### config.mk
export PLATFORM = ihp-sg13g2
export DESIGN_NAME = regfile_wb_sched
export DESIGN_NICKNAME = d
export VERILOG_FILES = /design/src/rtl/regfile_pkg.sv /design/src/rtl/regfile_scoreboard.sv /design/src/rtl/regfile_wb_sched.sv
export SDC_FILE = /design/constraint.sdc
export NUM_CORES = 1
export LEC_CHECK = 0
export BUFFER_PORTS_ARGS = -buffer_cell sg13g2_buf_1
export CAP_MARGIN = 20
export CORE_MARGIN = 18
export CORE_UTILIZATION = 40
export CTS_CLUSTER_DIAMETER = 100
export DETAILED_ROUTE_END_ITERATION = 16
export PLACE_DENSITY = 0.63
export SETUP_SLACK_MARGIN = 0.05
export SLEW_MARGIN = 20
export SYNTH_ARGS = -nofsm -noshare
export SYNTH_HDL_FRONTEND = slang
export SYNTH_HIERARCHICAL = 1
export SYNTH_SLANG_ARGS = --single-unit
export TNS_END_PERCENT = 5
### constraint.sdc
create_clock -name i_clk -period 3 [get_ports i_clk]
set_input_delay 0.45 -clock i_clk [delete_from_list [all_inputs] [get_ports i_clk]]
set_output_delay 0.45 -clock i_clk [all_outputs]
set_load 0.1 [all_outputs]
### src/rtl/regfile_pkg.sv
// Shared register-file constants and types for the writeback scheduler.
package regfile_pkg;

    localparam int NUM_REG        = 32;
    localparam int REG_IDX_W      = 5;
    localparam int DEFAULT_DATA_W = 64;

    typedef logic [REG_IDX_W-1:0] reg_idx_t;

endpackage

### src/rtl/regfile_scoreboard.sv
// Busy scoreboard for long-latency destinations plus the outstanding-op counter
// and the hazard/full compare used by the issue stall.
module regfile_scoreboard
    import regfile_pkg::*;
#(
    parameter int MAX_OUT = 4
) (
    input  logic     i_clk,
    input  logic     i_rst_n,
    input  logic     set_valid,
    input  reg_idx_t set_rd,
    input  logic     clr_valid,
    input  reg_idx_t clr_rd,
    input  logic     chk_long,
    input  reg_idx_t rs1,
    input  reg_idx_t rs2,
    input  reg_idx_t rd,
    output logic     hazard,
    output logic     full
);

    localparam int CNT_W = $clog2(MAX_OUT + 1);

    logic [NUM_REG-1:1] busy_q;
    logic [NUM_REG-1:0] busy;
    logic [NUM_REG-1:0] clr_mask;
    logic [NUM_REG-1:0] live;
    logic [CNT_W-1:0]   out_cnt;

    // x0 can never be busy, so it is hard-wired to zero here.
    assign busy     = {busy_q, 1'b0};
    assign clr_mask = NUM_REG'(clr_valid) << clr_rd;
    // The register being drained this cycle is bypassed by the register file.
    assign live     = busy & ~clr_mask;

    assign hazard = live[rs1] | live[rs2] | live[rd];
    assign full   = chk_long & (out_cnt == CNT_W'(MAX_OUT)) & ~clr_valid;

    always_ff @(posedge i_clk or negedge i_rst_n) begin
        if (!i_rst_n) begin
            busy_q <= '0;
        end else begin
            for (int r = 1; r < NUM_REG; r++) begin
                if (set_valid && (set_rd == REG_IDX_W'(r))) begin
                    busy_q[r] <= 1'b1;
                end else if (clr_valid && (clr_rd == REG_IDX_W'(r))) begin
                    busy_q[r] <= 1'b0;
                end
            end
        end
    end

    // A stray return with nothing outstanding leaves the count at zero.
    always_ff @(posedge i_clk or negedge i_rst_n) begin
        if (!i_rst_n) begin
            out_cnt <= '0;
        end else begin
            case ({set_valid, clr_valid})
                2'b10:   out_cnt <= out_cnt + CNT_W'(1);
                2'b01:   if (out_cnt != '0) out_cnt <= out_cnt - CNT_W'(1);
                default: out_cnt <= out_cnt;
            endcase
        end
    end

endmodule

### src/rtl/regfile_wb_sched.sv
// Merges in-order pipeline writeback and buffered long-latency results onto the
// single register-file write port; pipeline WB always wins the port.
module regfile_wb_sched
    import regfile_pkg::*;
#(
    parameter int DATA_W     = DEFAULT_DATA_W,
    parameter int MAX_OUT    = 4,
    parameter int STARVE_MAX = 8
) (
    input  logic              i_clk,
    input  logic              i_rst_n,
    input  logic              i_issue_valid,
    input  logic              i_issue_long,
    input  logic [4:0]        i_issue_rd,
    input  logic [4:0]        i_issue_rs1,
    input  logic [4:0]        i_issue_rs2,
    output logic              o_issue_stall,
    input  logic              i_wb_valid,
    input  logic [4:0]        i_wb_rd,
    input  logic [DATA_W-1:0] i_wb_data,
    input  logic              i_lu_valid,
    input  logic [4:0]        i_lu_rd,
    input  logic [DATA_W-1:0] i_lu_data,
    output logic              o_lu_ready,
    output logic              o_RegWrite,
    output logic [4:0]        o_WriteReg,
    output logic [DATA_W-1:0] o_WriteData
);

    localparam int STARVE_W = $clog2(STARVE_MAX + 1);

    logic                hold_valid;
    reg_idx_t            hold_rd;
    logic [DATA_W-1:0]   hold_data;
    logic [STARVE_W-1:0] starve_cnt;

    logic drain;
    logic lu_fire;
    logic issue_fire;
    logic starve;
    logic hazard;
    logic full;

    assign drain      = hold_valid & ~i_wb_valid;
    assign lu_fire    = i_lu_valid & o_lu_ready;
    assign issue_fire = i_issue_valid & i_issue_long & ~o_issue_stall;
    assign starve     = (starve_cnt == STARVE_W'(STARVE_MAX));

    assign o_lu_ready    = i_rst_n & ~hold_valid;
    assign o_issue_stall = ~i_rst_n | (i_issue_valid & (hazard | full | starve));

    regfile_scoreboard #(
        .MAX_OUT (MAX_OUT)
    ) u_scoreboard (
        .i_clk     (i_clk),
        .i_rst_n   (i_rst_n),
        .set_valid (issue_fire),
        .set_rd    (i_issue_rd),
        .clr_valid (drain),
        .clr_rd    (hold_rd),
        .chk_long  (i_issue_long),
        .rs1       (i_issue_rs1),
        .rs2       (i_issue_rs2),
        .rd        (i_issue_rd),
        .hazard    (hazard),
        .full      (full)
    );

    // Writes to x0 are suppressed because the register file forwards write data.
    always_comb begin
        o_RegWrite  = 1'b0;
        o_WriteReg  = '0;
        o_WriteData = '0;
        if (i_rst_n) begin
            if (i_wb_valid) begin
                o_RegWrite  = (i_wb_rd != '0);
                o_WriteReg  = i_wb_rd;
                o_WriteData = i_wb_data;
            end else if (hold_valid) begin
                o_RegWrite  = (hold_rd != '0);
                o_WriteReg  = hold_rd;
                o_WriteData = hold_data;
            end
        end
    end

    // Capture and drain never coincide: ready is only offered while empty.
    always_ff @(posedge i_clk or negedge i_rst_n) begin
        if (!i_rst_n) begin
            hold_valid <= 1'b0;
            hold_rd    <= '0;
            hold_data  <= '0;
        end else if (lu_fire) begin
            hold_valid <= 1'b1;
            hold_rd    <= i_lu_rd;
            hold_data  <= i_lu_data;
        end else if (drain) begin
            hold_valid <= 1'b0;
        end
    end

    always_ff @(posedge i_clk or negedge i_rst_n) begin
        if (!i_rst_n) begin
            starve_cnt <= '0;
        end else if (!hold_valid || drain) begin
            starve_cnt <= '0;
        end else if (!starve) begin
            starve_cnt <= starve_cnt + STARVE_W'(1);
        end
    end

endmodule

# [Word level (Yosys, flattened, before mapping)]
# Cells that the tools add are included.
[classes] eq_ne=68 add_sub_neg=3 bitwise_logic=20 n_reduce_logical=101 n_shift=1 n_lt_le_gt_ge=3 muxes=83
[ops] op="64-bit 2-to-1 mux" count=3
[ops] op="5-bit == test, second input constant" count=32
[ops] op="5-bit by 4-bit == test with 1-bit output, second input constant" count=16
[ops] op="1-bit 2-to-1 mux" count=70
[ops] op="2-bit nonzero test" count=33
[ops] op="1-bit logical AND" count=62
[ops] op="5-bit by 3-bit == test with 1-bit output, second input constant" count=8
[ops] op="32-bit AND" count=1
[ops] op="32-bit inverter" count=1
[ops] op="1-bit by 5-bit << shifter with 32-bit output" count=1
[ops] op="5-bit by 2-bit == test with 1-bit output, second input constant" count=4
[ops] op="5-bit by 6-bit less-than comparator with 1-bit output, second input constant" count=3
[ops] op="1-bit binary-select mux with 5-bit select" count=3
[ops] op="5-bit 2-to-1 mux" count=3
[ops] op="5-bit by 1-bit == test with 1-bit output, second input constant" count=2
[ops] op="5-bit nonzero test" count=2
[ops] op="1-bit AND" count=8
[ops] op="4-bit 2-to-1 mux" count=2
[ops] op="3-bit one-hot mux with 2 select lines" count=1
[ops] op="1-bit inverter" count=5
[ops] op="1-bit bitwise OR" count=5
[ops] op="4-bit by 1-bit adder with 4-bit output, second input constant" count=1
[ops] op="4-bit == test, second input constant" count=1
[ops] op="2-bit by 1-bit inequality test with 1-bit output, second input constant" count=2
[ops] op="other kinds (10)" count=10
[word_totals] regBits=108

# [Depth between registers and ports, before layout]
# Gate-level depths: netlist (run 1).
[depth] ltp_word=18 mapped_depth=19 ltp_nobuf=15

# [Cells and area by module]
# The synthesis (run 1) kept the hierarchy.
[modules_own_cells] module="regfile_wb_sched" seq_area_each_um2=3625.2 area_each_um2=7004.6 cells_per_inst=341 n_inst=1
[modules_own_cells] module="regfile_scoreboard" seq_area_each_um2=1665.6 area_each_um2=4982.0 cells_per_inst=346 n_inst=1

# [Worst setup path after synthesis (run 1)]
# Ideal clock, no wire load.
[synth_timing] kind="in2reg" from="in i_wb_valid" to="reg u_scoreboard/busy_q[11] (netlist name)" setup_slack_ns=0.170 t_arrival_ns=2.715 setup_time_ns=0.115 n_path_buf=4 required_time_ns=2.885 stages=18 cell_sequence="buf_4 nor2b_1 buf_4 buf_4 nor2b_2 buf_8 nand3_1 nand2_2 mux4_1 nor3_1 nor4_2 o21ai_1 a21o_1 nor4_1 nor2b_1 nand3_1 nor2_1 or2_1"
[synth_via] elab_chain_len=17
[synth_lines] element="start: declaration" line="regfile_wb_sched.sv:18" text="input logic i_wb_valid,"
[synth_lines] element="1-bit inverter *" line="regfile_wb_sched.sv:44" text="assign drain = hold_valid & ~i_wb_valid;"
[synth_lines] element="1-bit AND *" line="regfile_wb_sched.sv:44"
[synth_lines] element="named net drain" line="regfile_wb_sched.sv:37" text="logic drain;"
[synth_lines] element="1-bit by 5-bit << shifter with 32-bit output *" line="regfile_scoreboard.sv:32" text="assign clr_mask = NUM_REG'(clr_valid) << clr_rd;"
[synth_lines] element="32-bit inverter *" line="regfile_scoreboard.sv:34" text="assign live = busy & ~clr_mask;"
[synth_lines] element="32-bit AND *" line="regfile_scoreboard.sv:34"
[synth_lines] element="1-bit binary-select mux with 5-bit select" line="regfile_scoreboard.sv:36" text="assign hazard = live[rs1] | live[rs2] | live[rd];"
[synth_lines] element="1-bit 2-to-1 mux (not written as such)" line="regfile_scoreboard.sv:36"
[synth_lines] element="[... 2 more ...]"
[synth_lines] element="named net hazard" line="regfile_wb_sched.sv:41" text="logic hazard;"
[synth_lines] element="1-bit bitwise OR * (2 in a row)" line="regfile_wb_sched.sv:50" text="assign o_issue_stall = ~i_rst_n | (i_issue_valid & (hazard | full | starve));"
[synth_lines] element="1-bit AND *" line="regfile_wb_sched.sv:50"
[synth_lines] element="1-bit bitwise OR *" line="regfile_wb_sched.sv:50"
[synth_lines] element="1-bit inverter *" line="regfile_wb_sched.sv:46" text="assign issue_fire = i_issue_valid & i_issue_long & ~o_issue_stall;"
[synth_lines] element="1-bit AND *" line="regfile_wb_sched.sv:46"
[synth_lines] element="named net issue_fire" line="regfile_wb_sched.sv:39" text="logic issue_fire;"
[synth_lines] element="1-bit logical AND *" line="regfile_scoreboard.sv:44" text="if (set_valid && (set_rd == REG_IDX_W'(r))) begin"
[synth_lines] element="1-bit 2-to-1 mux or 2-bit nonzero test (tied branches)"
[synth_lines] element="end signal: assignment" line="regfile_scoreboard.sv:41" text="busy_q <= '0;"
[synth_lines] element="end signal: indexed assignment" line="regfile_scoreboard.sv:45" text="busy_q[r] <= 1'b1;"
[synth_lines] element="end signal: indexed assignment" line="regfile_scoreboard.sv:47" text="busy_q[r] <= 1'b0;"
[synth_lines] element="end: declaration" line="regfile_scoreboard.sv:24" text="logic [NUM_REG-1:1] busy_q;"
# Mark *: on every way through the listed nets, which the timed path passes. The rest lies on a longest branch. The select of a mux whose other input is x is not followed.
# A chain may end at the register's enable or synchronous reset.

# [Final worst setup path (run 1)]
[layout_timing] from="reg hold_rd[2]" to="out o_issue_stall"
[layout_via] elab_chain_len=11
[layout_lines] element="start: declaration" line="regfile_wb_sched.sv:33" text="reg_idx_t hold_rd;"
[layout_lines] element="start signal: assignment" line="regfile_wb_sched.sv:95" text="hold_rd <= i_lu_rd;"
[layout_lines] element="1-bit by 5-bit << shifter with 32-bit output *" line="regfile_scoreboard.sv:32"
[layout_lines] element="32-bit inverter *" line="regfile_scoreboard.sv:34"
[layout_lines] element="32-bit AND *" line="regfile_scoreboard.sv:34"
[layout_lines] element="1-bit binary-select mux with 5-bit select" line="regfile_scoreboard.sv:36"
[layout_lines] element="1-bit 2-to-1 mux (not written as such)" line="regfile_scoreboard.sv:36"
[layout_lines] element="1-bit bitwise OR" line="regfile_scoreboard.sv:36"
[layout_lines] element="1-bit bitwise OR *" line="regfile_scoreboard.sv:36"
[layout_lines] element="named net hazard" line="regfile_wb_sched.sv:41"
[layout_lines] element="1-bit bitwise OR * (2 in a row)" line="regfile_wb_sched.sv:50"
[layout_lines] element="1-bit AND *" line="regfile_wb_sched.sv:50"
[layout_lines] element="1-bit bitwise OR *" line="regfile_wb_sched.sv:50"
[layout_lines] element="end: declaration" line="regfile_wb_sched.sv:17" text="output logic o_issue_stall,"
# Marked as above.

==> key figures, run 1 <==
Outcome
  • Status: finished with violations
  • Failing checks: max-fanout violations

Clock network
  • CTS tree: done
  • Clock tree buffer depth: 2
  • Skew-Pair Late Insertion Delay: 0.30 ns
  • Clock root buffer: buf_8
  • Setup bufs post-CTS: 0
  • CTS buffer count: 17
  • CTS Sinks: 108
  • Max H-tree Level: 4
  • Clk slew on worst S/H paths: 0.03 ns

Critical path
  • Worst setup path start: hold_rd[2]$_DFFE_PN0P_
  • Worst path top cell family by delay: compound AO/OA/AOI/OAI gates
  • Most used cell, CP: a21o_1
  • Crit path DAT: 2.32 ns
  • Critical-path top delay cell: nor2b_2
  • RR Startpoint: hold_rd[2]$_DFFE_PN0P_
  • Crit path max fanout: 8
  • Setup CP Type: register to output port
  • Startpoint types: register
  • CP max stage delay: 0.28 ns
  • Worst-path cell chain: nor2b_2 -> nand2_1 -> o21ai_1 -> mux4_1 -> mux2_1 -> nand2b_1 -> a21o_1 -> a21o_1 -> o21ai_1 -> nand2_1 -> a21o_1 -> buf_8
  • CP Buf/Inv Count: 1
  • Worst Path Required: 2.55 ns
  • Worst setup EP type: output port

Placed design
  • Detail Placement HPWL: 25.7 mm
  • GPL Wtd Cong: 0.614
  • Setup WS pre-CTS: 0.0999 ns
  • Cells after DPL: 964
  • PortBufs: 230

Route
  • Drt first pass iters: 4
  • Final antenna-violating net count: 0
  • WL/cell: 31.3 um
  • Total number of vias: 6,396
  • Drt total wl: 30.8 mm
  • Remaining DRCs: 0
  • Vias per cell: 6.49
  • Iter 0 DRT Violations: 334

Cells and area
  • Finished Core Util: 49.0%
  • Most frequent cells in the layout: 285 x buf_1, 108 x dfrbpq_1, 88 x nor2_1
  • Commonest non-fill, non-tap cell in the layout: buf_1
  • Share of layout cells above drive strength 1: 7.21%
  • Finished Layout Cells: 985
  • Nets@finish: 1,142
  • Layout area overhead: 20.1%
  • Layout fillers: 1,732
  • ANT cells: 0

Yosys
  • Synthesized area: 12,000 um2
  • Yosys warnings: 4
  • Primary FF master, synth: dfrbpq_1
  • Unique masters post-synth: 37
  • Post-synthesis cell count: 687
  • Seq/Total Area, Yosys: 44.1%
  • Synthesized Nets: 846
  • Syn avg cell area: 17.5 um2
  • FF+latch count, synth: 108

Hold path
  • Worst Hold Class: register to register
  • Worst hold path startpoint: u_scoreboard/busy_q[12]$_DFFE_PN0P_

Floorplanning
  • Die Width: 209 um
  • Die Y: 209 um
  • Cell Rows: 45
  • TAP cells: 0
  • Io pins: 231
  • Core Area: 29,400 um2
  • Die Area: 43,700 um2
  • Initial Utilization: 40.8%

Power and ir drop
  • Max VDD drop: 7210 uV
  • Sw Share: 23.5%
  • Clock share of power: 27.4%
  • Power density cells: 306 nW/um2
  • Seq pwr share: 54.3%
  • Pleak: 1010 nW
  • P_sw: 1.04 mW
  • Pint: 3.37 mW
  • Combinational share of power: 18.3%

Timing
  • RSZ-0062 raised after global routing: no
  • Slew Viols, Final: 0
  • Final setup fails: 0
  • Final hold vios: 0
  • Max Freq: 361 MHz
  • Setup TNS: 0 ns
  • Slew HR: 81.7%
  • PnR worst setup slack: 0.228 ns
  • Fin crit period: 2.77 ns
  • Layout Skew: 0.00509 ns
  • Slew @ Worst Pin: 0.458 ns
  • Max-fanout violation count: 1
  • Final worst-path cycle share: 92.4%

GRT
  • Total gr overflow: 0
  • Largest net degree at the start of global routing: 17
  • Total GRT Usage: 9.29%
  • Vias in the first global route: 6,712
  • Initial antenna violation count: 0
  • First-pass GRT wire length: 46.6 mm

Job
  • Max-Cap Viols: 0
==> power by group through the flow <==
stage | Combinational [mW] | Sequential (mW) | Clock (mW)
3_3_place_gp | 0.794 | 2.41 | 0
6_report | 0.806 | 2.39 | 1.21
4_1_cts | 0.798 | 2.39 | 1.23
2_1_floorplan | 0.640 | 2.35 | 0
5_1_grt | 0.860 | 2.42 | 1.28
3_5_place_dp | 0.801 | 2.40 | 0
==> area by class of cell <==
cell class	instances	area, um2	share of cell area (%)
inverters	18	102	0.706
multi-input cells	518	5840	40.5
clock buffers	17	749	5.20
clock inverters	4	21.8	0.151
repair buffers	320	2400	16.7
flip-flops and latches	108	5290	36.7
==> per-stage QoR <==
step / power (mW) / area, um2 / hold slack [ns]
floorplan: 2.99 / 12000 / 0.273
global placement: 3.20 / 13600 / 0.299
detailed placement: 3.21 / 13600 / 0.304
CTS: 4.42 / 14400 / 0.299
global route: 4.55 / 14400 / 0.302
finish: 4.40 / 14400 / 0.314
==> cells in the mapped netlist, types with 11 or more instances <==
cell,n,area [um2]
a21oi_1,21,191
buf_1,20,145
o21ai_1,56,508
mux2_1,81,1470
nand2_1,45,327
dfrbpq_1,108,5290
a22oi_1,78,846
mux4_1,11,419
nor2_1,88,639
nand3_1,38,345
inv_1,16,87.1
nor2b_1,17,154
==> registers in the layout, indices dropped and copies added (netlist names) <==
name and flops:
u_scoreboard/busy_q 31, starve_cnt 4, hold_rd 5, hold_valid 1, hold_data 64, u_scoreboard/out_cnt 3
==> path summary, 6_finish.rpt <==
check	to	slack (ns)	cells past startpoint
setup / recovery	o_issue_stall	0.23	12
hold / removal	u_scoreboard/busy_q[12]$_DFFE_PN0P_	0.31	2
setup reg to reg	u_scoreboard/out_cnt[1]$_DFFE_PN0P_	0.44	15
hold reg to reg	u_scoreboard/busy_q[12]$_DFFE_PN0P_	0.31	2
max in group asynchronous	starve_cnt[3]$_DFFE_PN0P_	1.59	5
min in group asynchronous	hold_data[21]$_DFFE_PN0P_	0.45	1
==> worst register-to-register path: cells and delay by family (launching register included) <==
kind | cells | stage delay [ns]
and+or+nand+nor | 7 | 1.15
AOI/OAI and AO/OA | 5 | 0.54
muxes | 2 | 0.31
DFF | 1 | 0.27
buffers and inverters | 1 | 0.17
==> cell families after synthesis <==
kind of cell	synth area share, %
compound gates	13.6
xor+xnor	0.727
buf+inv	7.22
flops	44.1
mux	15.8
simple gates	18.6
==> per-layer routing <==
layer	wire (um)	share of wire, %	global-route usage, %
Metal4	1070	3.5	0.321
Metal2	14900	48	21.7
Metal3	14800	48	15.8
Metal5	54	0.18	0.0393
==> repair_timing <==
action                     in CTS  in global routing
hold buffers                    0                  0
setup endpoints to repair       0                  1
resized for setup               0                  2
No activity file was read; power rests on OpenSTA's default activity.
==> inputs of run 2 (changes only) <==
Settings changed: RECOVER_POWER set to 25.
==> key figures, run 2 (synthesis results as in run 1) <==
Critical path
  • Crit path max fanout: 8 (unchanged)
  • Startpoint types: register
  • Worst path top cell family by delay: compound AO/OA/AOI/OAI gates
  • Setup CP Type: register to output port
  • RR Startpoint: hold_rd[2]$_DFFE_PN0P_
  • Most used cell, CP: a21o_1
  • Critical-path top delay cell: nor2b_2
  • Worst-path cell chain: nor2b_2 -> nand2_1 -> o21ai_1 -> mux4_1 -> mux2_1 -> nand2b_1 -> a21o_1 -> a21o_1 -> o21ai_1 -> nand2_1 -> a21o_1 -> buf_8
  • Worst setup EP type: output port
  • Crit path DAT: 2.32 ns (about the same)
  • Worst setup path start: hold_rd[2]$_DFFE_PN0P_
  • Worst Path Required: 2.55 ns (about the same)
  • CP Buf/Inv Count: 1 (unchanged)
  • CP max stage delay: 0.28 ns (about the same)

Timing
  • Final hold vios: 0 (unchanged)
  • Slew @ Worst Pin: 0.458 ns (unchanged)
  • Max-fanout violation count: 1 (unchanged)
  • Slew Viols, Final: 0 (unchanged)
  • PnR worst setup slack: 0.234 ns (+0.00565 ns)
  • Worst hold slack: 0.314 ns (unchanged)
  • Setup TNS: 0 ns (unchanged)
  • Final worst-path cycle share: 92.2% (-0.19 points)
  • Fin crit period: 2.77 ns (-0.00565 ns)
  • Max Freq: 362 MHz (+0.20%)
  • RSZ-0062 raised after global routing: no
  • Final setup fails: 0 (unchanged)
  • Slew HR: 81.7% (unchanged)
  • Layout Skew: 0.00414 ns (-0.000951 ns)

Power and ir drop
  • Power density cells: 306 nW/um2 (about the same)
  • Pleak: 1010 nW (about the same)
  • Max VDD drop: 7210 uV (about the same)
  • Overall power: 4.40 mW (about the same)

GRT
  • Total gr overflow: 0 (unchanged)
  • Largest net degree at the start of global routing: 17 (unchanged)
  • Total GRT Usage: 9.29% (unchanged)
  • Initial antenna violation count: 0 (unchanged)
  • First-pass GRT wire length: 46.6 mm (unchanged)
  • Vias in the first global route: 6,712 (unchanged)

Cells and area
  • Biggest register: hold_data
  • Most frequent cells in the layout: 285 x buf_1, 108 x dfrbpq_1, 88 x nor2_1
  • Finished Core Util: 49.0% (about the same)
  • Layout area overhead: 20.1% (about the same)
  • Share of layout cells above drive strength 1: 7.01% (-0.20 points)
  • Commonest non-fill, non-tap cell in the layout: buf_1
  • Nets@finish: 1,142 (unchanged)
  • Top Registers: hold_data: 64 flops, u_scoreboard/busy_q: 31 flops, hold_rd: 5 flops
  • Max reg flops: 64 (unchanged)
  • Finished Layout Cells: 985 (unchanged)
  • Finished Cell Area: 14,400 um2 (about the same)
  • ANT cells: 0 (unchanged)

Route
  • Wire length on Metal2: 14.9 mm (-0.40%)
  • Drt first pass iters: 4 (unchanged)
  • Routed wl Metal4: 1.11 mm (+3.8%)
  • Iter 0 DRT Violations: 334 (unchanged)
  • WL/cell: 31.3 um (about the same)
  • Drt total wl: 30.8 mm (about the same)
  • Vias per cell: 6.51 (+0.22%)
  • DR WL Metal3: 14.8 mm (about the same)
  • Remaining DRCs: 0 (unchanged)
  • Total number of vias: 6,410 (+0.22%)
  • Final antenna-violating net count: 0 (unchanged)

Floorplanning
  • Die Width: 209 um (unchanged)
  • Initial Utilization: 40.8% (unchanged)
  • Core Area: 29,400 um2 (unchanged)
  • Die Y: 209 um (unchanged)
  • TAP cells: 0 (unchanged)
  • Io pins: 231 (unchanged)
  • Cell Rows: 45 (unchanged)
  • Die Area: 43,700 um2 (unchanged)

Placed design
  • PortBufs: 230 (unchanged)
  • Setup WS pre-CTS: 0.0999 ns (unchanged)
  • GPL Wtd Cong: 0.614 (unchanged)
  • Detail Placement HPWL: 25.7 mm (unchanged)
  • Cells after DPL: 964 (unchanged)
  • Area post-placement: 13,600 um2 (unchanged)

Hold path
  • Worst hold path startpoint: u_scoreboard/busy_q[12]$_DFFE_PN0P_
  • Worst Hold Class: register to register

Clock network
  • Clock root buffer: buf_8
  • CTS buffer count: 17 (unchanged)
  • Clk slew on worst S/H paths: 0.03 ns (about the same)
  • Setup bufs post-CTS: 0 (unchanged)
  • Clock tree buffer depth: 2 (unchanged)
  • Skew-Pair Late Insertion Delay: 0.30 ns (about the same)
  • CTS Sinks: 108 (unchanged)
  • CTS tree: done
  • Max H-tree Level: 4 (unchanged)

Outcome
  • Failing checks: max-fanout violations
  • Status: finished with violations

Job
  • Max-Cap Viols: 0 (unchanged)
==> run 2: changes by cell type in the layout (fill, tap and decap cells not counted) <==
cell | before | now
nor2b_1 | 16 | 17
nand2_2 | 5 | 4
nand2_1 | 45 | 46
nor2b_2 | 7 | 6
==> run 2: repair_timing <==
action	CTS	global route
hold buffers	0	0
resized for setup	0	2
endpoints found under the setup margin	0	1
==> run 2: path summary, 6_finish.rpt <==
check                                                      endpoint  slack (ns)  cells past startpoint
worst max register to register  u_scoreboard/out_cnt[1]$_DFFE_PN0P_        0.44                     15
worst min-delay path            u_scoreboard/busy_q[12]$_DFFE_PN0P_        0.31                      2
max in group asynchronous                 starve_cnt[3]$_DFFE_PN0P_        1.59                      5
worst max-delay path                                  o_issue_stall        0.23                     12
worst min register to register  u_scoreboard/busy_q[12]$_DFFE_PN0P_        0.31                      2
min in group asynchronous                 hold_data[21]$_DFFE_PN0P_        0.45                      1
==> run 2: layout make-up <==
class / count / area, um2
Clock buffer: 17 / 749
Clock inverter: 4 / 21.8
Fill cell: 1732 / 15000
Inverter: 18 / 102
Multi-Input combinational cell: 518 / 5830
Sequential cell: 108 / 5290
Timing Repair Buffer: 320 / 2400
==> run 2: worst reg2reg max path, stage by stage, from the launching register on <==
cell and delay (ns):
dfrbpq_1 0.27, nor2b_2 0.29, nand2_1 0.24, o21ai_1 0.19, mux4_1 0.21, mux2_1 0.10, nand2b_1 0.05, a21o_1 0.11
a21o_1 0.13, nor4_1 0.19, buf_1 0.17, nor2b_1 0.22, nand2_1 0.11, o21ai_1 0.05, nor2_1 0.05, a21oi_1 0.06
==> run 2: where the power goes <==
group	internal (mW)	switching, mW
Combinational	0.304	0.501
Clock	0.803	0.403
Sequential	2.26	0.129
Total	3.37	1.03
==> run 2: metal layers <==
layer   vias to the layer above  part of all wire [%]  global-route usage, %
Metal1                     3188                     -                      -
Metal2                     3027                    48                   21.7
Metal3                      190                    48                   15.8
Metal4                        5                   3.6                  0.321
Metal5                        -                  0.18                 0.0393
==> inputs of run 3 (changes only) <==
Clock period 3 ns to 2.3 ns, I/O delays scaled along.
==> key figures, run 3 (synthesis results as in run 1) <==
Timing
  • Max-fanout violation count: 1 (unchanged)
  • Final worst-path cycle share: 113%
  • Slew Viols, Final: 0 (unchanged)
  • Max Freq: 385 MHz
  • Fin crit period: 2.59 ns
  • Slew HR: 85.0% (+3.3 points)
  • Slew @ Worst Pin: 0.376 ns (-0.0826 ns)
  • Final setup fails: 24 (+24)
  • PnR worst setup slack: -0.294 ns (-0.528 ns)
  • Final hold vios: 0 (unchanged)
  • RSZ-0062 raised after global routing: yes
  • Layout Skew: 0.00369 ns (-0.000452 ns)

Floorplanning
  • Core Area: 29,400 um2 (unchanged)
  • Initial Utilization: 40.8% (unchanged)
  • Die Width: 209 um (unchanged)
  • Die Y: 209 um (unchanged)
  • Io pins: 231 (unchanged)
  • Cell Rows: 45 (unchanged)
  • TAP cells: 0 (unchanged)
  • Die Area: 43,700 um2 (unchanged)

Power and ir drop
  • Max VDD drop: 9490 uV (+32%)
  • Clock share of power: 26.6% (-0.8 points)
  • Power density cells: 368 nW/um2 (+20%)
  • Combinational share of power: 21.1% (+2.8 points)
  • Overall power: 5.95 mW (+35%)
  • Pleak: 946 nW (-6.7%)
  • Pint: 4.54 mW (+35%)
  • P_sw: 1.40 mW (+36%)
  • Sw Share: 23.6% (+0.091 points)
  • Seq pwr share: 52.3% (-2.0 points)

Route
  • Wire length on Metal2: 15.6 mm (+4.8%)
  • WL/cell: 31.4 um (+0.56%)
  • Vias per cell: 6.28 (-3.4%)
  • Drt total wl: 33.1 mm (+7.6%)
  • Final antenna-violating net count: 0 (unchanged)
  • Drt first pass iters: 4 (unchanged)
  • Iter 0 DRT Violations: 405 (+21%)
  • Routed wl Metal4: 1.75 mm (+58%)
  • DR WL Metal3: 15.8 mm (+6.9%)
  • Remaining DRCs: 0 (unchanged)
  • Total number of vias: 6,624 (+3.3%)

Cells and area
  • Biggest register: hold_data
  • Top Registers: hold_data: 64 flops, u_scoreboard/busy_q: 31 flops, hold_rd: 5 flops
  • Layout area overhead: 34.7%
  • Most frequent cells in the layout: 291 x buf_1, 107 x dfrbpq_1, 87 x nor2_1
  • Commonest non-fill, non-tap cell in the layout: buf_1
  • Max reg flops: 64 (unchanged)
  • ANT cells: 0 (unchanged)
  • Share of layout cells above drive strength 1: 14.2% (+7.2 points)
  • Finished Layout Cells: 1,054 (+7.0%)
  • Nets@finish: 1,211 (+6.0%)

Critical path
  • Worst setup path start: hold_valid$_DFFE_PN0P_
  • Crit path DAT: 2.25 ns (-0.07 ns)
  • Crit path max fanout: 4 (-4)
  • RR Startpoint: hold_valid$_DFFE_PN0P_
  • Startpoint types: register
  • Worst setup EP type: output port
  • Worst Path Required: 1.96 ns (-0.59 ns)
  • Number of cells on the worst reg-to-reg path: 18 (+3)
  • Setup CP Type: register to output port

Hold path
  • Worst hold path startpoint: i_lu_data[15]
  • Worst Hold Class: primary input to register
  • WHS Path Cells: 2 (unchanged)

Clock network
  • Max H-tree Level: 4 (unchanged)
  • Hold buffer count at CTS: 0 (unchanged)
  • CTS Sinks: 108 (unchanged)
  • CTS buffer count: 17 (unchanged)
  • Clock tree buffer depth: 2 (unchanged)
  • CTS tree: done
  • Skew-Pair Late Insertion Delay: 0.30 ns (about the same)
  • Clk slew on worst S/H paths: 0.03 ns (about the same)
  • Clock root buffer: buf_8

GRT
  • Total gr overflow: 0 (unchanged)
  • Total GRT Usage: 9.95% (+0.66 points)
  • First-pass GRT wire length: 49.7 mm (+6.7%)
  • Initial antenna violation count: 0 (unchanged)
  • Largest net degree at the start of global routing: 17 (unchanged)
  • Vias in the first global route: 6,878 (+2.5%)

Placed design
  • Cells after DPL: 1,021 (+5.9%)
  • Detail Placement HPWL: 27.7 mm (+8.0%)
  • GPL Wtd Cong: 0.615 (+0.15%)
  • PortBufs: 230 (unchanged)

Outcome
  • Status: finished with violations
  • Failing checks: max-fanout violations, negative setup slack

Job
  • Max-Cap Viols: 0 (unchanged)
[run 3: cell types whose count changed in the layout (fill, tap and decap cells not counted), sizes merged]
cell	change
buf	+69
[run 3: final timing paths]
check	endpoint	slack [ns]
hold reg to reg	hold_data[6]$_DFFE_PN0P_	0.32
min in group asynchronous	hold_data[47]$_DFFE_PN0P_	0.39
max in group asynchronous	u_scoreboard/busy_q[28]$_DFFE_PN0P_	0.81
setup reg to reg	u_scoreboard/busy_q[11]$_DFFE_PN0P_	-0.11
hold / removal	hold_data[15]$_DFFE_PN0P_	0.23
setup / recovery	o_issue_stall	-0.29
[run 3: worst max-delay path: stages, from the launching register on]
cell and delay, ns:
dfrbpq_2 0.19, nor2b_2 0.13, buf_2 0.10, and4_2 0.20, buf_2 0.10, a21oi_1 0.08
a22oi_1 0.11, mux4_1 0.19, mux2_1 0.10, nand2b_1 0.06, a21o_1 0.13, a21o_1 0.13
o21ai_1 0.09, nand2_1 0.06, a21o_2 0.17, buf_16 0.10
[run 3: power groups by stage]
stage          Combinational [mW]  Sequential (mW)  Clock (mW)
6_report                     1.26             3.11        1.58
5_1_grt                      1.34             3.14        1.66
4_1_cts                      1.23             3.11        1.60
3_5_place_dp                 1.23             3.13           0
3_3_place_gp                 1.21             3.13           0
2_1_floorplan               0.837             3.07           0
[run 3: area by class of cell]
| cell class | count | area (um2) |
|---|---|---|
| clock buffer | 17 | 749 |
| timing repair buffer | 389 | 4060 |
| fill | 1673 | 13200 |
| multi-input combinational | 518 | 5920 |
| clock inverter | 4 | 21.8 |
| inverter | 18 | 102 |
| sequential | 108 | 5290 |
[run 3: timing repair]
item / in CTS / in global routing
endpoints found under the setup margin: 43 / 43
pin swaps: 5 / 17
resized for setup: 5 / 13
setup buffers: 2 / 11
[run 3: per-layer routing]
layer   up-vias  global-route usage [%]  share of wire (%)
Metal1     3323                       -                  -
Metal2     3069                    23.2                 47
Metal3      230                    16.8                 48
Metal4        2                   0.522                5.3
Metal5        -                       0              0.045
[run 3: stage by stage]
stage	TNS [ns]	worst slack [ns]	hold WS [ns]	util, %	instance area, um2
after CTS	-1.49	-0.308	0.202	54.4	16000
final	-1.43	-0.294	0.232	54.9	16100
after global placement	-6.94	-0.272	0.309	51.6	15200
after detailed placement	-9.84	-0.353	0.308	51.6	15200
after floorplan	-2.20	-0.150	0.273	-	12000
after global routing	-8.38	-0.458	0.206	54.9	16100
